`src/rtl/seq2b8lv_autoplayer.sv`:
```
// seq2b8lv_autoplayer: records the symbols shown by the 2-bit sequence game
// and plays them back as timed one-hot button presses.
//
// state | meaning
// IDLE  | disabled, buttons released
// WATCH | recording displayed symbols, waiting for the game to go quiet
// PRESS | holding the button for mem[idx]
// REL   | all buttons released between presses
// DONE  | game reported a win, hold until en drops
module seq2b8lv_autoplayer #(
  parameter int DEPTH = 8,
  parameter int GAP   = 16,
  parameter int PRESS = 4,
  parameter int REL   = 4
) (
  input  logic       clk,
  input  logic       reset,
  input  logic       en,
  input  logic       disp_en,
  input  logic [3:0] l,
  input  logic       win,
  output logic [3:0] b,
  output logic       busy,
  output logic       done,
  output logic       err,
  output logic [3:0] count
);

  localparam logic [2:0] S_IDLE  = 3'd0;
  localparam logic [2:0] S_WATCH = 3'd1;
  localparam logic [2:0] S_PRESS = 3'd2;
  localparam logic [2:0] S_REL   = 3'd3;
  localparam logic [2:0] S_DONE  = 3'd4;

  localparam int AW = (DEPTH > 1) ? $clog2(DEPTH) : 1;
  localparam logic [3:0] DEPTH_C   = 4'(DEPTH);
  localparam logic [7:0] GAP_END   = 8'(GAP - 1);
  localparam logic [7:0] PRESS_END = 8'(PRESS - 1);
  localparam logic [7:0] REL_END   = 8'(REL - 1);

  logic [2:0] state;
  logic       disp_en_d;
  logic       cap_pending;
  logic [7:0] quiet;
  logic [7:0] t;
  logic [3:0] idx;
  logic [3:0] idx_nxt;
  logic [1:0] mem [0:DEPTH-1];

  logic       rise;
  logic       capture;
  logic       store;
  logic       l_legal;
  logic [1:0] sym;

  function automatic logic [3:0] onehot(input logic [1:0] s);
    return 4'b0001 << s;
  endfunction

  // Decode the one-hot light pattern; anything else is illegal.
  always_comb begin
    sym     = 2'd0;
    l_legal = 1'b1;
    case (l)
      4'b0001: sym = 2'd0;
      4'b0010: sym = 2'd1;
      4'b0100: sym = 2'd2;
      4'b1000: sym = 2'd3;
      default: l_legal = 1'b0;
    endcase
  end

  assign rise    = disp_en & ~disp_en_d;
  assign capture = cap_pending & (state == S_WATCH);
  // Only write memory when the state logic actually takes the capture.
  assign store   = capture & en & ~win & l_legal & (count != DEPTH_C);
  assign idx_nxt = idx + 4'd1;
  assign busy    = (state == S_WATCH) | (state == S_PRESS) | (state == S_REL);
  assign done    = (state == S_DONE);

  // Symbol memory; contents are meaningless until written, so no reset.
  always_ff @(posedge clk) begin
    if (store) mem[count[AW-1:0]] <= sym;
  end

  // Main sequencer: en=0 beats win, win beats normal state progression.
  always_ff @(posedge clk or negedge reset) begin
    if (!reset) begin
      state       <= S_IDLE;
      b           <= 4'd0;
      count       <= 4'd0;
      err         <= 1'b0;
      disp_en_d   <= 1'b0;
      cap_pending <= 1'b0;
      quiet       <= 8'd0;
      t           <= 8'd0;
      idx         <= 4'd0;
    end else begin
      disp_en_d   <= disp_en;
      // Strobes seen outside WATCH never turn into captures.
      cap_pending <= rise & (state == S_WATCH);
      if (!en) begin
        state <= S_IDLE;
        b     <= 4'd0;
      end else if (win && (state != S_IDLE)) begin
        state <= S_DONE;
        b     <= 4'd0;
      end else begin
        case (state)
          S_IDLE: begin
            b     <= 4'd0;
            state <= S_WATCH;
            count <= 4'd0;
            quiet <= 8'd0;
          end
          S_WATCH: begin
            if (capture) begin
              if (!l_legal) begin
                err <= 1'b1;
              end else begin
                quiet <= 8'd0;
                if (count == DEPTH_C) err <= 1'b1;
                else count <= count + 4'd1;
              end
            end else if (count != 4'd0) begin
              if (quiet == GAP_END) begin
                state <= S_PRESS;
                idx   <= 4'd0;
                t     <= 8'd0;
                b     <= onehot(mem[0]);
              end else begin
                quiet <= quiet + 8'd1;
              end
            end else begin
              quiet <= 8'd0;
            end
          end
          S_PRESS: begin
            if (t == PRESS_END) begin
              state <= S_REL;
              t     <= 8'd0;
              b     <= 4'd0;
            end else begin
              t <= t + 8'd1;
            end
          end
          S_REL: begin
            if (t == REL_END) begin
              t <= 8'd0;
              if (idx == count - 4'd1) begin
                // Next round re-shows the whole sequence, so record afresh.
                state <= S_WATCH;
                count <= 4'd0;
                quiet <= 8'd0;
              end else begin
                state <= S_PRESS;
                idx   <= idx_nxt;
                b     <= onehot(mem[idx_nxt[AW-1:0]]);
              end
            end else begin
              t <= t + 8'd1;
            end
          end
          S_DONE: begin
            b <= 4'd0;
          end
          default: begin
            state <= S_IDLE;
            b     <= 4'd0;
          end
        endcase
      end
    end
  end

endmodule

```
`config.mk`:
```
export PLATFORM = ihp-sg13g2
export DESIGN_NAME = seq2b8lv_autoplayer
export DESIGN_NICKNAME = d
export VERILOG_FILES = /design/src/rtl/seq2b8lv_autoplayer.sv
export SDC_FILE = /design/constraint.sdc
export NUM_CORES = 1
export LEC_CHECK = 0
export ABC_AREA = 1
export BUFFER_PORTS_ARGS = -buffer_cell sg13g2_buf_2
export CAP_MARGIN = 15
export CORE_ASPECT_RATIO = 1.4
export CORE_UTILIZATION = 25
export DETAILED_ROUTE_END_ITERATION = 8
export PLACE_DENSITY = 0.44
export REMOVE_ABC_BUFFERS = 1
export SETUP_SLACK_MARGIN = 0.5
export SLEW_MARGIN = 30
export SYNTH_ARGS = -nofsm -noshare
export SYNTH_HDL_FRONTEND = slang
export SYNTH_SLANG_ARGS = --single-unit
```
`constraint.sdc`:
```
create_clock -name clk -period 2.05 [get_ports clk]
set_input_delay 0 -clock clk [delete_from_list [all_inputs] [get_ports clk]]
set_output_delay 0 -clock clk [all_outputs]
set_load 0.01 [all_outputs]
```
==> results of run 1 <==
per-layer routing:
metal / vias up / wire length [µm] / share of wire
Metal4: 0 / 114 / 0.011
Metal5: - / 0 / 0
Metal1: 1517 / - / -
Metal2: 1258 / 6310 / 0.59
Metal3: 22 / 4350 / 0.40
cell usage after synthesis:
library cell,n
sg13g2_nand3_1,35
sg13g2_a21oi_1,10
sg13g2_inv_1,44
sg13g2_inv_2,1
sg13g2_buf_1,1
sg13g2_buf_2,3
sg13g2_dfrbpq_1,50
sg13g2_nand2b_1,3
sg13g2_nor3_1,18
sg13g2_and3_1,1
sg13g2_and2_1,1
sg13g2_o21ai_1,24
sg13g2_nand2_1,131
sg13g2_nand4_1,13
sg13g2_inv_4,1
sg13g2_nor2b_2,2
sg13g2_nand3b_1,1
sg13g2_buf_4,2
sg13g2_nand2_2,8
sg13g2_xnor2_1,2
sg13g2_tiehi,1
sg13g2_nor2b_1,10
sg13g2_nor2_2,6
sg13g2_nor2_1,50
sg13g2_a21o_1,1
sg13g2_xor2_1,1
cell type report:
class / count / share of cell area
multi-input combinational: 317 / 0.430
sequential: 50 / 0.395
timing repair buffer: 51 / 0.0760
inverter: 46 / 0.0415
clock buffer: 9 / 0.0342
tie: 16 / 0.0187
clock inverter: 6 / 0.00526
worst max-delay path, stage by stage, from the launching register on:
cell and delay (ns):
sg13g2_dfrbpq_1 0.23, sg13g2_inv_4 0.05, sg13g2_nor2_2 0.07, sg13g2_inv_2 0.05, sg13g2_nor2_2 0.07, sg13g2_nand2_2 0.10, sg13g2_nor2_2 0.13, sg13g2_nor2b_2 0.18
sg13g2_buf_1 0.11, sg13g2_nand4_1 0.12, sg13g2_buf_4 0.12, sg13g2_o21ai_1 0.09
logic make-up after synthesis:
group | after synthesis
buf+inv | 52
compound gates | 35
simple gates | 279
flops | 50
xor+xnor | 3
other cells | 1
power groups by stage:
| stage | registers, mW | clock network, mW | logic [mW] |
|---|---|---|---|
| after floorplan | 1.55 | 0 | 0.413 |
| after global placement | 1.55 | 0 | 0.631 |
| after detailed placement | 1.56 | 0 | 0.631 |
| after CTS | 1.54 | 0.619 | 0.665 |
| after global routing | 1.55 | 0.654 | 0.786 |
| final | 1.54 | 0.591 | 0.688 |
timing repair:
action	CTS	global route
hold buffers	2	0
gates resized for setup	0	13
hold endpoints to repair	3	0
pin swaps	1	5
setup buffers	3	14
endpoints found under the setup margin	12	42
flip-flops by register name, summed over array words and instances (netlist names):
name,cells
b,4
disp_en_d,1
count,4
err,1
t,8
idx,4
mem,16
state,3
quiet,8
cap_pending,1
path summary, 6_finish.rpt:
path                            from           to  slack [ns]  cells after the start
max                         state[0]    mem[4][0]        0.60                     11
min                               en     state[2]        0.02                      3
max reg2reg                 state[0]    mem[4][0]        0.60                     11
min reg2reg                disp_en_d  cap_pending        0.23                      1
max in group asynchronous      reset         t[7]        1.41                      3
min in group asynchronous      reset     quiet[6]        0.05                      1
==> tab_implementation.tex, run 1 <==
\begin{tabular}{lr}
\hline
Metric & Value \\
\hline
\multicolumn{2}{l}{\textbf{Floorplanning}} \\
\quad Core area & between 20000 and 25000 µm² \\
\quad Initial Util & 0.257 \\
\quad Number of well taps & 0 \\
\quad Placement row count & 45 \\
\quad Die outline height & about 210 µm \\
\quad Die area & around 33000 µm² \\
\quad DIE WIDTH & between 150 and 200 µm \\
\quad I/O Pins & 20 \\
\multicolumn{2}{l}{\textbf{Drt}} \\
\quad Avg Vias per Cell & roughly 5.7 \\
\quad Count of nets left with antenna violations after detail routing & 0 \\
\quad \# DRC & 0 \\
\quad Total vias in the final route & 2797 \\
\quad Drt first pass iters & 4 \\
\quad Routed length per placed instance & $\sim$22 µm \\
\quad Drt initial violations & 100 \\
\quad Total length of routed wires & approximately 11 mm \\
\multicolumn{2}{l}{\textbf{Synthesis}} \\
\quad Netlist Area Pre-Place & approximately 5400 µm² \\
\quad Seq cells post-synth & 50 \\
\quad Top cell type's share of synthesized area & 0.453 \\
\quad Simple-gate share of the synthesized area & 0.419 \\
\quad Combinational family with the most area after synthesis & simple AND/OR/NAND/NOR gates \\
\quad Portion of the post-synthesis area used by sequential elements & 0.453 \\
\quad Fraction of the mapped netlist area in compound gates & 0.0594 \\
\quad Xor/xnor cell area share of the yosys netlist & 0.00805 \\
\quad Post-synth top area cell & sg13g2\_dfrbpq\_1 \\
\quad Multiplexer fraction of the synthesized cell area & 0 \\
\quad Synth top area cells & sg13g2\_dfrbpq\_1 (45\%), sg13g2\_nand2\_1 (18\%), sg13g2\_nor2\_1 (6.7\%) \\
\quad Synthesis Warnings & 1 \\
\quad Syn Inst Count & 420 \\
\quad Distinct cell type count after synthesis & 26 \\
\quad Mapped Avg Cell Area & approximately 13 µm² \\
\multicolumn{2}{l}{\textbf{Placement}} \\
\quad Area post-placement & about 5700 µm² \\
\quad Cell Count Post-Placement & roughly 460 \\
\quad Input/output buffers & 19 \\
\quad Placement Setup Slack & 0.455 ns \\
\quad Detailed placer's ending HPWL & just over 8 mm \\
\quad Routability Congestion & about 0.48 \\
\multicolumn{2}{l}{\textbf{Layout}} \\
\quad Area Overhead vs Synth & 14.7\% \\
\quad Sequential cell area & 2450 µm² \\
\quad Antenna cells & 0 \\
\quad Commonest non-fill, non-tap cells in the layout & sg13g2\_nand2\_1 (130), sg13g2\_inv\_1 (50), sg13g2\_dfrbpq\_1 (50) \\
\quad Filler Cells Inserted & $\sim$1500 \\
\quad Post-Layout Inst Area & approximately 6200 µm² \\
\quad Number of nets in the finished design & 500 \\
\quad Count of placed standard cells in the final layout, fillers left out & approximately 500 \\
\quad Share of cells above drive strength 1 & 0.129 \\
\quad Most common cell after layout, fill and taps aside & sg13g2\_nand2\_1 \\
\quad Multi-input logic area & between 2000 and 3000 µm² \\
\quad Final standard cell utilization of the core & 0.295 \\
\multicolumn{2}{l}{\textbf{Pwr}} \\
\quad Portion of total power attributed to the clock network & 0.210 \\
\quad Power density over the cells & around 450 nW/µm² \\
\quad Switching share of power & 0.270 \\
\quad Worst vdd rail ir drop & just under 7000 µV \\
\quad Comb power frac & 0.244 \\
\quad Leakage power figure & about 930 nW \\
\quad Switching power summed over all nets & roughly 760 µW \\
\quad Cell internal pwr & roughly 2 mW \\
\quad Power after layout & $\sim$2.8 mW \\
\quad Relative contribution of sequential cells to total power & 0.546 \\
\multicolumn{2}{l}{\textbf{Global routing}} \\
\quad Layer with the highest usage after global routing & Metal2 \\
\quad Number of antenna violations at the first check in global routing & 0 \\
\quad Metal3 track demand over resource & 0.0664 \\
\quad Metal4 Resource Use GR & 0 \\
\quad Global-route usage over all layers & 0.0449 \\
\quad Maximum number of pins on one net before global-route repair & 9 \\
\quad Total congestion overflow & 0 \\
\quad Number of global-route vias before repair & 2786 \\
\quad Wire length of the first global-routing pass & between 15 and 20 mm \\
\quad Metal2 Resource Use GR & 0.120 \\
\multicolumn{2}{l}{\textbf{Min path}} \\
\quad Class of the tightest hold or removal check & primary input to flip-flop \\
\multicolumn{2}{l}{\textbf{Setup path}} \\
\quad Critical Path AT & 1.49 ns \\
\quad Required time of the critical path & approximately 2.1 ns \\
\quad Worst-path fanout max & 5 \\
\quad Startpoint type of the worst setup path & flip-flop \\
\quad Critical path capture point type & flip-flop \\
\quad Worst setup path class & flip-flop to flip-flop \\
\multicolumn{2}{l}{\textbf{Timing}} \\
\quad Post-layout min period & roughly 1.4 ns \\
\quad Minimum hold slack & roughly 0.016 ns \\
\quad Worst slew margin & 0.835 \\
\quad Unrepaired setup endpoints after global routing & no \\
\quad Transition time of the tightest slew-check pin & just over 0.4 ns \\
\quad Post-route clock period utilization & 0.706 \\
\quad Highest clock rate & slightly below 0.7 GHz \\
\quad Post-route setup slack & approximately 0.60 ns \\
\quad Number of max-slew violations in the final report & 0 \\
\quad Pins over their fanout limit & 0 \\
\quad Number of hold violations in the final report & 0 \\
\quad Final worst clock skew & $\sim$0.0058 ns \\
\quad Accumulated negative setup slack & 0 ns \\
\quad Setup-failing EPs final & 0 \\
\multicolumn{2}{l}{\textbf{CTS}} \\
\quad H-Tree Level Count & 3 \\
\quad Clock Sinks & 50 \\
\quad Clock insertion delay at the later pin of the skew report & between 0.15 and 0.2 ns \\
\quad CTS root buf & sg13g2\_buf\_8 \\
\quad Clock Path Buffers & 2 \\
\quad CTS buffer count & 9 \\
\quad Clock tree from TritonCTS & built \\
\quad Reg clk slew, reported paths & about 0.03 ns \\
\multicolumn{2}{l}{\textbf{Outcome}} \\
\quad Status & complete, no violations \\
\multicolumn{2}{l}{\textbf{Flow run}} \\
\quad Maximum Capacitance Violations & 0 \\
\hline
\end{tabular}
No activity file was read; power rests on OpenSTA's default activity.
==> inputs of run 2 (changes only) <==
--- a/config.mk
+++ b/config.mk
@@ -5,13 +5,13 @@
 export SDC_FILE = /design/constraint.sdc
 export NUM_CORES = 1
 export LEC_CHECK = 0
-export ABC_AREA = 1
+export ABC_AREA = 0
 export BUFFER_PORTS_ARGS = -buffer_cell sg13g2_buf_2
 export CAP_MARGIN = 15
 export CORE_ASPECT_RATIO = 1.4
 export CORE_UTILIZATION = 25
 export DETAILED_ROUTE_END_ITERATION = 8
-export PLACE_DENSITY = 0.44
+export PLACE_DENSITY = 0.45
 export REMOVE_ABC_BUFFERS = 1
 export SETUP_SLACK_MARGIN = 0.5
 export SLEW_MARGIN = 30
==> constraint.sdc (replaced) <==
create_clock -name clk -period 1.3 [get_ports clk]
set_input_delay 0 -clock clk [delete_from_list [all_inputs] [get_ports clk]]
set_output_delay 0 -clock clk [all_outputs]
set_load 0.01 [all_outputs]
==> tab_implementation.tex, run 2 <==
\begin{tabular}{lr}
\hline
Metric & Value \\
\hline
\multicolumn{2}{l}{\textbf{Drt}} \\
\quad \# DRC & 0 (unchanged) \\
\quad Drt first pass iters & 4 (unchanged) \\
\quad Total length of routed wires & 11.0 mm (was 10.8 mm) \\
\quad Total vias in the final route & 2638 (was 2797) \\
\quad Metal3 Routed Length & 4.12 mm (was 4.35 mm) \\
\quad Drt initial violations & 102 (was 100) \\
\quad Avg Vias per Cell & 5.65 (about the same) \\
\quad Count of nets left with antenna violations after detail routing & 0 (unchanged) \\
\quad Wire length the detailed router placed on Metal2 & 6.77 mm (was 6.31 mm) \\
\quad Routed wl Metal4 & 110 µm (was 114 µm) \\
\quad Routed length per placed instance & 23.6 µm (was 21.8 µm) \\
\multicolumn{2}{l}{\textbf{Global routing}} \\
\quad Maximum number of pins on one net before global-route repair & 9 (unchanged) \\
\quad Number of global-route vias before repair & 2822 (was 2786) \\
\quad Wire length of the first global-routing pass & 17.9 mm (was 17.2 mm) \\
\quad Total congestion overflow & 0 (unchanged) \\
\quad Number of antenna violations at the first check in global routing & 0 (unchanged) \\
\quad Global-route usage over all layers & 0.0464 (was 0.0449) \\
\multicolumn{2}{l}{\textbf{Synthesis}} \\
\quad Top cells by count, synth & sg13g2\_dfrbpq\_1 (50), sg13g2\_mux2\_1 (29), sg13g2\_nand2\_1 (25), sg13g2\_nor2\_1 (24), sg13g2\_inv\_1 (21) (was sg13g2\_nand2\_1 (131), sg13g2\_dfrbpq\_1 (50), sg13g2\_nor2\_1 (50), sg13g2\_inv\_1 (44), sg13g2\_nand3\_1 (35)) \\
\quad Post-synth top area cell & sg13g2\_dfrbpq\_1 (unchanged) \\
\quad Netlist Area Pre-Place & 5400 µm² (was 5410 µm²) \\
\quad Most frequently used cell type in the post-synthesis netlist & sg13g2\_dfrbpq\_1 (was sg13g2\_nand2\_1) \\
\quad Synthesis Warnings & 1 (unchanged) \\
\quad Synth top area cells & sg13g2\_dfrbpq\_1 (45\%), sg13g2\_mux2\_1 (9.7\%), sg13g2\_nand2\_1 (3.4\%) (was sg13g2\_dfrbpq\_1 (45\%), sg13g2\_nand2\_1 (18\%), sg13g2\_nor2\_1 (6.7\%)) \\
\quad Mapped Avg Cell Area & 16.6 µm² (was 12.9 µm²) \\
\quad Distinct cell type count after synthesis & 36 (was 26) \\
\quad Predominant post-synthesis flop cell & sg13g2\_dfrbpq\_1 (unchanged) \\
\quad Seq cells post-synth & 50 (unchanged) \\
\quad Syn Inst Count & 326 (was 420) \\
\quad Portion of the post-synthesis area used by sequential elements & 0.454 (was 0.453) \\
\quad Top cell type's share of synthesized area & 0.454 (was 0.453) \\
\multicolumn{2}{l}{\textbf{Setup path}} \\
\quad Worst setup path class & flip-flop to flip-flop (unchanged) \\
\quad Worst path most repeated cell & sg13g2\_mux2\_1 (was sg13g2\_nor2\_2) \\
\quad Terminus of the critical flop-to-flop path & b[0] (was mem[4][0]) \\
\quad Setup slack, reg-to-reg & -0.008 ns (was 0.60 ns) \\
\quad Gate family responsible for the most delay along the worst path & multiplexers (was simple AND/OR/NAND/NOR gates) \\
\quad Worst-path fanout max & 6 (was 5) \\
\quad Slowest library cell on the worst path & sg13g2\_dfrbpq\_2 (was sg13g2\_dfrbpq\_1) \\
\quad Worst-case reg-to-reg path depth & 8 (was 11) \\
\quad Required time of the critical path & 1.36 ns (was 2.09 ns) \\
\quad FF-to-FF Start & idx[1] (was state[0]) \\
\quad Critical path capture point type & flip-flop (unchanged) \\
\quad Critical Path, Cell by Cell & buf\_8 -> buf\_2 -> mux2\_1 -> mux4\_1 -> mux2\_1 -> nor2\_1 -> nor2b\_2 -> mux2\_1 (was inv\_4 -> nor2\_2 -> inv\_2 -> nor2\_2 -> nand2\_2 -> nor2\_2 -> nor2b\_2 -> buf\_1 -> nand4\_1 -> buf\_4 -> o21ai\_1) \\
\quad Buf+Inv Stages, Crit Path & 2 (was 4) \\
\quad Stage delay of the slowest cell on the critical path & 0.20 ns (was 0.23 ns) \\
\quad Beginning of the critical path & idx[1] (was state[0]) \\
\quad Critical Path AT & 1.37 ns (was 1.49 ns) \\
\quad Startpoint type of the worst setup path & flip-flop (unchanged) \\
\multicolumn{2}{l}{\textbf{CTS}} \\
\quad CTS root buf & sg13g2\_buf\_8 (unchanged) \\
\quad CTS buffer count & 9 (unchanged) \\
\quad Reg clk slew, reported paths & 0.03 ns (about the same) \\
\quad Clock insertion delay at the later pin of the skew report & 0.18 ns (about the same) \\
\quad Clock tree from TritonCTS & built (unchanged) \\
\quad Clock Path Buffers & 2 (unchanged) \\
\quad H-Tree Level Count & 3 (unchanged) \\
\quad Clock Sinks & 50 (unchanged) \\
\multicolumn{2}{l}{\textbf{Layout}} \\
\quad Most common cell after layout, fill and taps aside & sg13g2\_buf\_1 (was sg13g2\_nand2\_1) \\
\quad Post-Layout Inst Area & 6900 µm² (was 6210 µm²) \\
\quad Area Overhead vs Synth & 27.7\% (was 14.7\%) \\
\quad Commonest non-fill, non-tap cells in the layout & sg13g2\_buf\_1 (76), sg13g2\_dfrbpq\_1 (43), sg13g2\_buf\_2 (33) (was sg13g2\_nand2\_1 (130), sg13g2\_inv\_1 (50), sg13g2\_dfrbpq\_1 (50)) \\
\quad Max reg flops & 16 (unchanged) \\
\quad Count of placed standard cells in the final layout, fillers left out & 467 (was 495) \\
\quad Final standard cell utilization of the core & 0.327 (was 0.295) \\
\quad Filler Cells Inserted & 1445 (was 1506) \\
\quad Share of cells above drive strength 1 & 0.212 (was 0.129) \\
\quad Number of nets in the finished design & 472 (was 500) \\
\quad Antenna cells & 0 (unchanged) \\
\multicolumn{2}{l}{\textbf{Floorplanning}} \\
\quad Die area & 33300 µm² (about the same) \\
\quad Initial Util & 0.256 (was 0.257) \\
\quad Placement row count & 45 (unchanged) \\
\quad Number of well taps & 0 (unchanged) \\
\quad I/O Pins & 20 (unchanged) \\
\quad DIE WIDTH & 159 µm (about the same) \\
\quad Die outline height & 209 µm (about the same) \\
\quad Core area & 21100 µm² (unchanged) \\
\multicolumn{2}{l}{\textbf{Timing}} \\
\quad Number of max-slew violations in the final report & 0 (unchanged) \\
\quad Post-route setup slack & -0.00777 ns (was 0.602 ns) \\
\quad Worst slew margin & 0.908 (was 0.835) \\
\quad Post-route clock period utilization & 1.01 (was 0.706) \\
\quad Transition time of the tightest slew-check pin & 0.230 ns (was 0.412 ns) \\
\quad Pins over their fanout limit & 0 (unchanged) \\
\quad Minimum hold slack & 0.0256 ns (was 0.0161 ns) \\
\quad Post-layout min period & 1.31 ns (was 1.45 ns) \\
\quad Highest clock rate & 0.765 GHz (was 0.690 GHz) \\
\quad Setup-failing EPs final & 3 (was 0) \\
\quad Accumulated negative setup slack & -0.0161 ns (was 0 ns) \\
\quad Unrepaired setup endpoints after global routing & yes (was no) \\
\quad Final worst clock skew & 0.00403 ns (was 0.00583 ns) \\
\quad Number of hold violations in the final report & 0 (unchanged) \\
\multicolumn{2}{l}{\textbf{Placement}} \\
\quad Routability Congestion & 0.464 (was 0.481) \\
\quad Placement Setup Slack & -0.0564 ns (was 0.455 ns) \\
\quad Detailed placer's ending HPWL & 8.50 mm (was 8.31 mm) \\
\quad Cell Count Post-Placement & 425 (was 461) \\
\quad Input/output buffers & 19 (unchanged) \\
\quad Area post-placement & 6210 µm² (was 5720 µm²) \\
\multicolumn{2}{l}{\textbf{Pwr}} \\
\quad Power after layout & 4.51 mW (was 2.82 mW) \\
\quad Power density over the cells & 655 nW/µm² (was 454 nW/µm²) \\
\quad Leakage power figure & 909 nW (was 932 nW) \\
\quad Worst vdd rail ir drop & 9820 µV (was 6900 µV) \\
\multicolumn{2}{l}{\textbf{Flow run}} \\
\quad Maximum Capacitance Violations & 0 (unchanged) \\
\multicolumn{2}{l}{\textbf{Min path}} \\
\quad Worst Hold Endpoint & state[2] (unchanged) \\
\quad Startpoint of the worst hold path & en (unchanged) \\
\quad Number of instances on the worst hold path & 2 (was 3) \\
\quad Class of the tightest hold or removal check & primary input to flip-flop (unchanged) \\
\multicolumn{2}{l}{\textbf{Outcome}} \\
\quad Violations in the final reports & setup timing \\
\quad Status & complete, but fails checks (was complete, no violations) \\
\hline
\end{tabular}
[run 2: worst register-to-register path, delay by kind of cell (launching register included)]
family	cells	stage delay, ns
flip-flops	1	0.20
multiplexers	4	0.63
AND/OR/NAND/NOR	2	0.22
buffers and inverters	2	0.15
[run 2: final cells by class]
cell class / count / area [µm²] / area share
clock buffer: 9 / 212 / 0.0308
multi-input combinational: 240 / 2800 / 0.406
sequential: 50 / 2460 / 0.357
clock inverter: 6 / 32.7 / 0.00474
timing repair buffer: 125 / 1160 / 0.168
inverter: 21 / 114 / 0.0166
tie: 16 / 116 / 0.0168
[run 2: worst max path at each step]
| stage | endpoint | slack [ns] | cells past startpoint |
|---|---|---|---|
| finish | b[0] | -0.008 | 8 |
| floorplan | quiet[1] | -0.16 | 6 |
| global route | quiet[5] | -0.11 | 8 |
| detailed placement | quiet[4] | -0.06 | 8 |
| CTS | b[0] | -0.02 | 8 |
| global placement | quiet[2] | -0.06 | 8 |
[run 2: what timing repair did]
action                                  in CTS  in global routing
endpoints found under the setup margin      50                 51
pin swaps                                   31                 19
hold endpoints to repair                     2                  0
gates resized for setup                     25                 23
hold buffers                                 1                  0
setup buffers                               21                  5
[run 2: where the power goes]
group	internal, mW	switching (mW)
sequential	2.31	0.0968
combinational	0.568	0.608
clock	0.523	0.408
total	3.40	1.11
[run 2: kinds of logic after synthesis]
logic type             Yosys count  share of synthesized area
flip-flops                      50                      0.454
buffers and inverters           35                     0.0490
other                            1                    0.00134
AO/OA/AOI/OAI                   57                      0.110
XOR/XNOR                        12                     0.0322
AND/OR/NAND/NOR                141                      0.249
multiplexers                    30                      0.104
[run 2: metal layers]
layer	track usage	share of wire
Metal2	0.128	0.62
Metal3	0.0648	0.37
Metal4	0.000134	0.010
Metal5	0	0
==> inputs of run 3 (changes only) <==
--- a/config.mk
+++ b/config.mk
@@ -11,9 +11,9 @@
 export CORE_ASPECT_RATIO = 1.4
 export CORE_UTILIZATION = 25
 export DETAILED_ROUTE_END_ITERATION = 8
-export PLACE_DENSITY = 0.45
 export REMOVE_ABC_BUFFERS = 1
 export SETUP_SLACK_MARGIN = 0.5
+export SKIP_CTS_REPAIR_TIMING = 1
 export SLEW_MARGIN = 30
 export SYNTH_ARGS = -nofsm -noshare
 export SYNTH_HDL_FRONTEND = slang
==> tab_implementation.tex, run 3 (same netlist as run 2, synthesis figures left out) <==
\begin{tabular}{lr}
\hline
Metric & Value \\
\hline
\multicolumn{2}{l}{\textbf{Layout}} \\
\quad Area Overhead vs Synth & 21.3\% (was 27.7\%) \\
\quad Antenna cells & 0 (unchanged) \\
\quad Commonest non-fill, non-tap cells in the layout & sg13g2\_buf\_1 (59), sg13g2\_dfrbpq\_1 (37), sg13g2\_buf\_2 (30) (was sg13g2\_buf\_1 (76), sg13g2\_dfrbpq\_1 (43), sg13g2\_buf\_2 (33)) \\
\quad Most common cell after layout, fill and taps aside & sg13g2\_buf\_1 (unchanged) \\
\quad Max reg flops & 16 (unchanged) \\
\quad Number of nets in the finished design & 442 (was 472) \\
\quad Final standard cell utilization of the core & 0.311 (was 0.327) \\
\quad Filler Cells Inserted & 1423 (was 1445) \\
\quad Share of cells above drive strength 1 & 0.206 (was 0.212) \\
\multicolumn{2}{l}{\textbf{Timing}} \\
\quad Minimum hold slack & 0.0307 ns (was 0.0256 ns) \\
\quad Post-layout min period & 1.29 ns (was 1.31 ns) \\
\quad Unrepaired setup endpoints after global routing & yes (unchanged) \\
\quad Final worst clock skew & 0.00479 ns (was 0.00403 ns) \\
\quad Worst slew margin & 0.904 (was 0.908) \\
\quad Highest clock rate & 0.774 GHz (was 0.765 GHz) \\
\quad Post-route clock period utilization & 0.994 (was 1.01) \\
\quad Transition time of the tightest slew-check pin & 0.242 ns (was 0.230 ns) \\
\quad Setup-failing EPs final & 0 (was 3) \\
\quad Number of hold violations in the final report & 0 (unchanged) \\
\quad Number of max-slew violations in the final report & 0 (unchanged) \\
\quad Pins over their fanout limit & 0 (unchanged) \\
\multicolumn{2}{l}{\textbf{CTS}} \\
\quad H-Tree Level Count & 3 (unchanged) \\
\quad CTS buffer count & 9 (unchanged) \\
\quad Clock Path Buffers & 2 (unchanged) \\
\quad Clock Sinks & 50 (unchanged) \\
\quad Clock tree from TritonCTS & built (unchanged) \\
\quad CTS root buf & sg13g2\_buf\_8 (unchanged) \\
\quad Reg clk slew, reported paths & 0.03 ns (about the same) \\
\quad Clock insertion delay at the later pin of the skew report & 0.18 ns (about the same) \\
\multicolumn{2}{l}{\textbf{Drt}} \\
\quad Drt first pass iters & 4 (unchanged) \\
\quad \# DRC & 0 (unchanged) \\
\quad Count of nets left with antenna violations after detail routing & 0 (unchanged) \\
\quad Total vias in the final route & 2741 (was 2638) \\
\quad Drt initial violations & 141 (was 102) \\
\quad Routed length per placed instance & 24.4 µm (was 23.6 µm) \\
\quad Total length of routed wires & 10.7 mm (was 11.0 mm) \\
\quad Avg Vias per Cell & 6.27 (was 5.65) \\
\multicolumn{2}{l}{\textbf{Setup path}} \\
\quad Startpoint type of the worst setup path & flip-flop (unchanged) \\
\quad Critical path capture point type & flip-flop (unchanged) \\
\quad Worst-case reg-to-reg path depth & 7 (was 8) \\
\quad Terminus of the critical flop-to-flop path & b[0] (unchanged) \\
\quad Critical Path AT & 1.35 ns (was 1.37 ns) \\
\quad Worst setup path class & flip-flop to flip-flop (unchanged) \\
\quad Required time of the critical path & 1.36 ns (about the same) \\
\quad Setup slack, reg-to-reg & 0.008 ns (was -0.008 ns) \\
\quad FF-to-FF Start & idx[1] (unchanged) \\
\quad Worst-path fanout max & 7 (was 6) \\
\multicolumn{2}{l}{\textbf{Min path}} \\
\quad Startpoint of the worst hold path & en (unchanged) \\
\quad Worst Hold Endpoint & state[2] (unchanged) \\
\quad Number of instances on the worst hold path & 2 (unchanged) \\
\quad Class of the tightest hold or removal check & primary input to flip-flop (unchanged) \\
\multicolumn{2}{l}{\textbf{Floorplanning}} \\
\quad Number of well taps & 0 (unchanged) \\
\quad Die area & 33300 µm² (unchanged) \\
\quad Core area & 21100 µm² (unchanged) \\
\quad Die outline height & 209 µm (unchanged) \\
\quad Placement row count & 45 (unchanged) \\
\quad DIE WIDTH & 159 µm (unchanged) \\
\quad I/O Pins & 20 (unchanged) \\
\quad Initial Util & 0.256 (unchanged) \\
\multicolumn{2}{l}{\textbf{Outcome}} \\
\quad Status & complete, no violations (was complete, but fails checks) \\
\multicolumn{2}{l}{\textbf{Global routing}} \\
\quad Number of global-route vias before repair & 2518 (was 2822) \\
\quad Total congestion overflow & 0 (unchanged) \\
\quad Wire length of the first global-routing pass & 16.1 mm (was 17.9 mm) \\
\quad Number of antenna violations at the first check in global routing & 0 (unchanged) \\
\quad Global-route usage over all layers & 0.0424 (was 0.0464) \\
\quad Maximum number of pins on one net before global-route repair & 9 (unchanged) \\
\multicolumn{2}{l}{\textbf{Pwr}} \\
\quad Worst vdd rail ir drop & 7820 µV (was 9820 µV) \\
\quad Leakage power figure & 931 nW (was 909 nW) \\
\quad Power density over the cells & 673 nW/µm² (was 655 nW/µm²) \\
\multicolumn{2}{l}{\textbf{Flow run}} \\
\quad Maximum Capacitance Violations & 0 (unchanged) \\
\multicolumn{2}{l}{\textbf{Placement}} \\
\quad Detailed placer's ending HPWL & 8.26 mm (was 8.50 mm) \\
\quad Input/output buffers & 19 (unchanged) \\
\quad Routability Congestion & 0.468 (was 0.464) \\
\hline
\end{tabular}
run 3: changes by cell type in the layout (fill, tap and decap cells not counted), sizes merged:
cell  delta
buf     -30
run 3: per-stage QoR:
| step | cell area (µm²) | worst slack (ns) | power, mW | setup TNS, ns | instances |
|---|---|---|---|---|---|
| after floorplan | 5360 | -0.161 | 3.01 | -1.59 | 327 |
| after global placement | 5980 | 0.000929 | 3.36 | 0 | 403 |
| after detailed placement | 5980 | -0.0412 | 3.39 | -0.114 | 403 |
| after CTS | 6220 | -0.0551 | 4.32 | -0.215 | 418 |
| after global routing | 6550 | -0.0776 | 4.61 | -1.19 | 437 |
| final | 6550 | 0.00822 | 4.41 | 0 | 437 |
run 3: per-layer routing:
metal,up-vias,track usage,wire length [µm]
Metal1,1405,-,-
Metal2,1240,0.117,6030
Metal3,96,0.0583,4010
Metal4,0,0.00134,634
Metal5,-,0,0
run 3: where the power goes:
| part | switching, mW | internal [mW] | total, mW |
|---|---|---|---|
| Clock | 0.406 | 0.524 | 0.930 |
| Sequential | 0.0989 | 2.31 | 2.41 |
| Combinational | 0.585 | 0.485 | 1.07 |
run 3: final cells by class:
cell class	count	area (µm²)	area share
multi-input combinational	240	2800	0.427
tie	16	116	0.0177
clock inverter	6	32.7	0.00498
clock buffer	9	212	0.0324
timing repair buffer	95	807	0.123
sequential	50	2470	0.377
inverter	21	114	0.0174
run 3: worst max-delay path by stage:
stage	start	endpoint	depth (start not counted)
2_1_floorplan	idx[1]	quiet[1]	6
3_3_place_gp	idx[1]	b[0]	7
3_5_place_dp	idx[1]	b[0]	7
4_1_cts	idx[1]	b[0]	7
5_1_grt	count[3]	quiet[6]	7
6_report	idx[1]	b[0]	7
run 3: worst max-delay path, cell delays in order (launching register included):
cell             delay, ns
sg13g2_dfrbpq_2       0.22
sg13g2_buf_8          0.10
sg13g2_mux2_1         0.17
sg13g2_mux4_1         0.20
sg13g2_mux2_1         0.17
sg13g2_nor2_1         0.10
sg13g2_nor2b_1        0.12
sg13g2_mux2_1         0.10
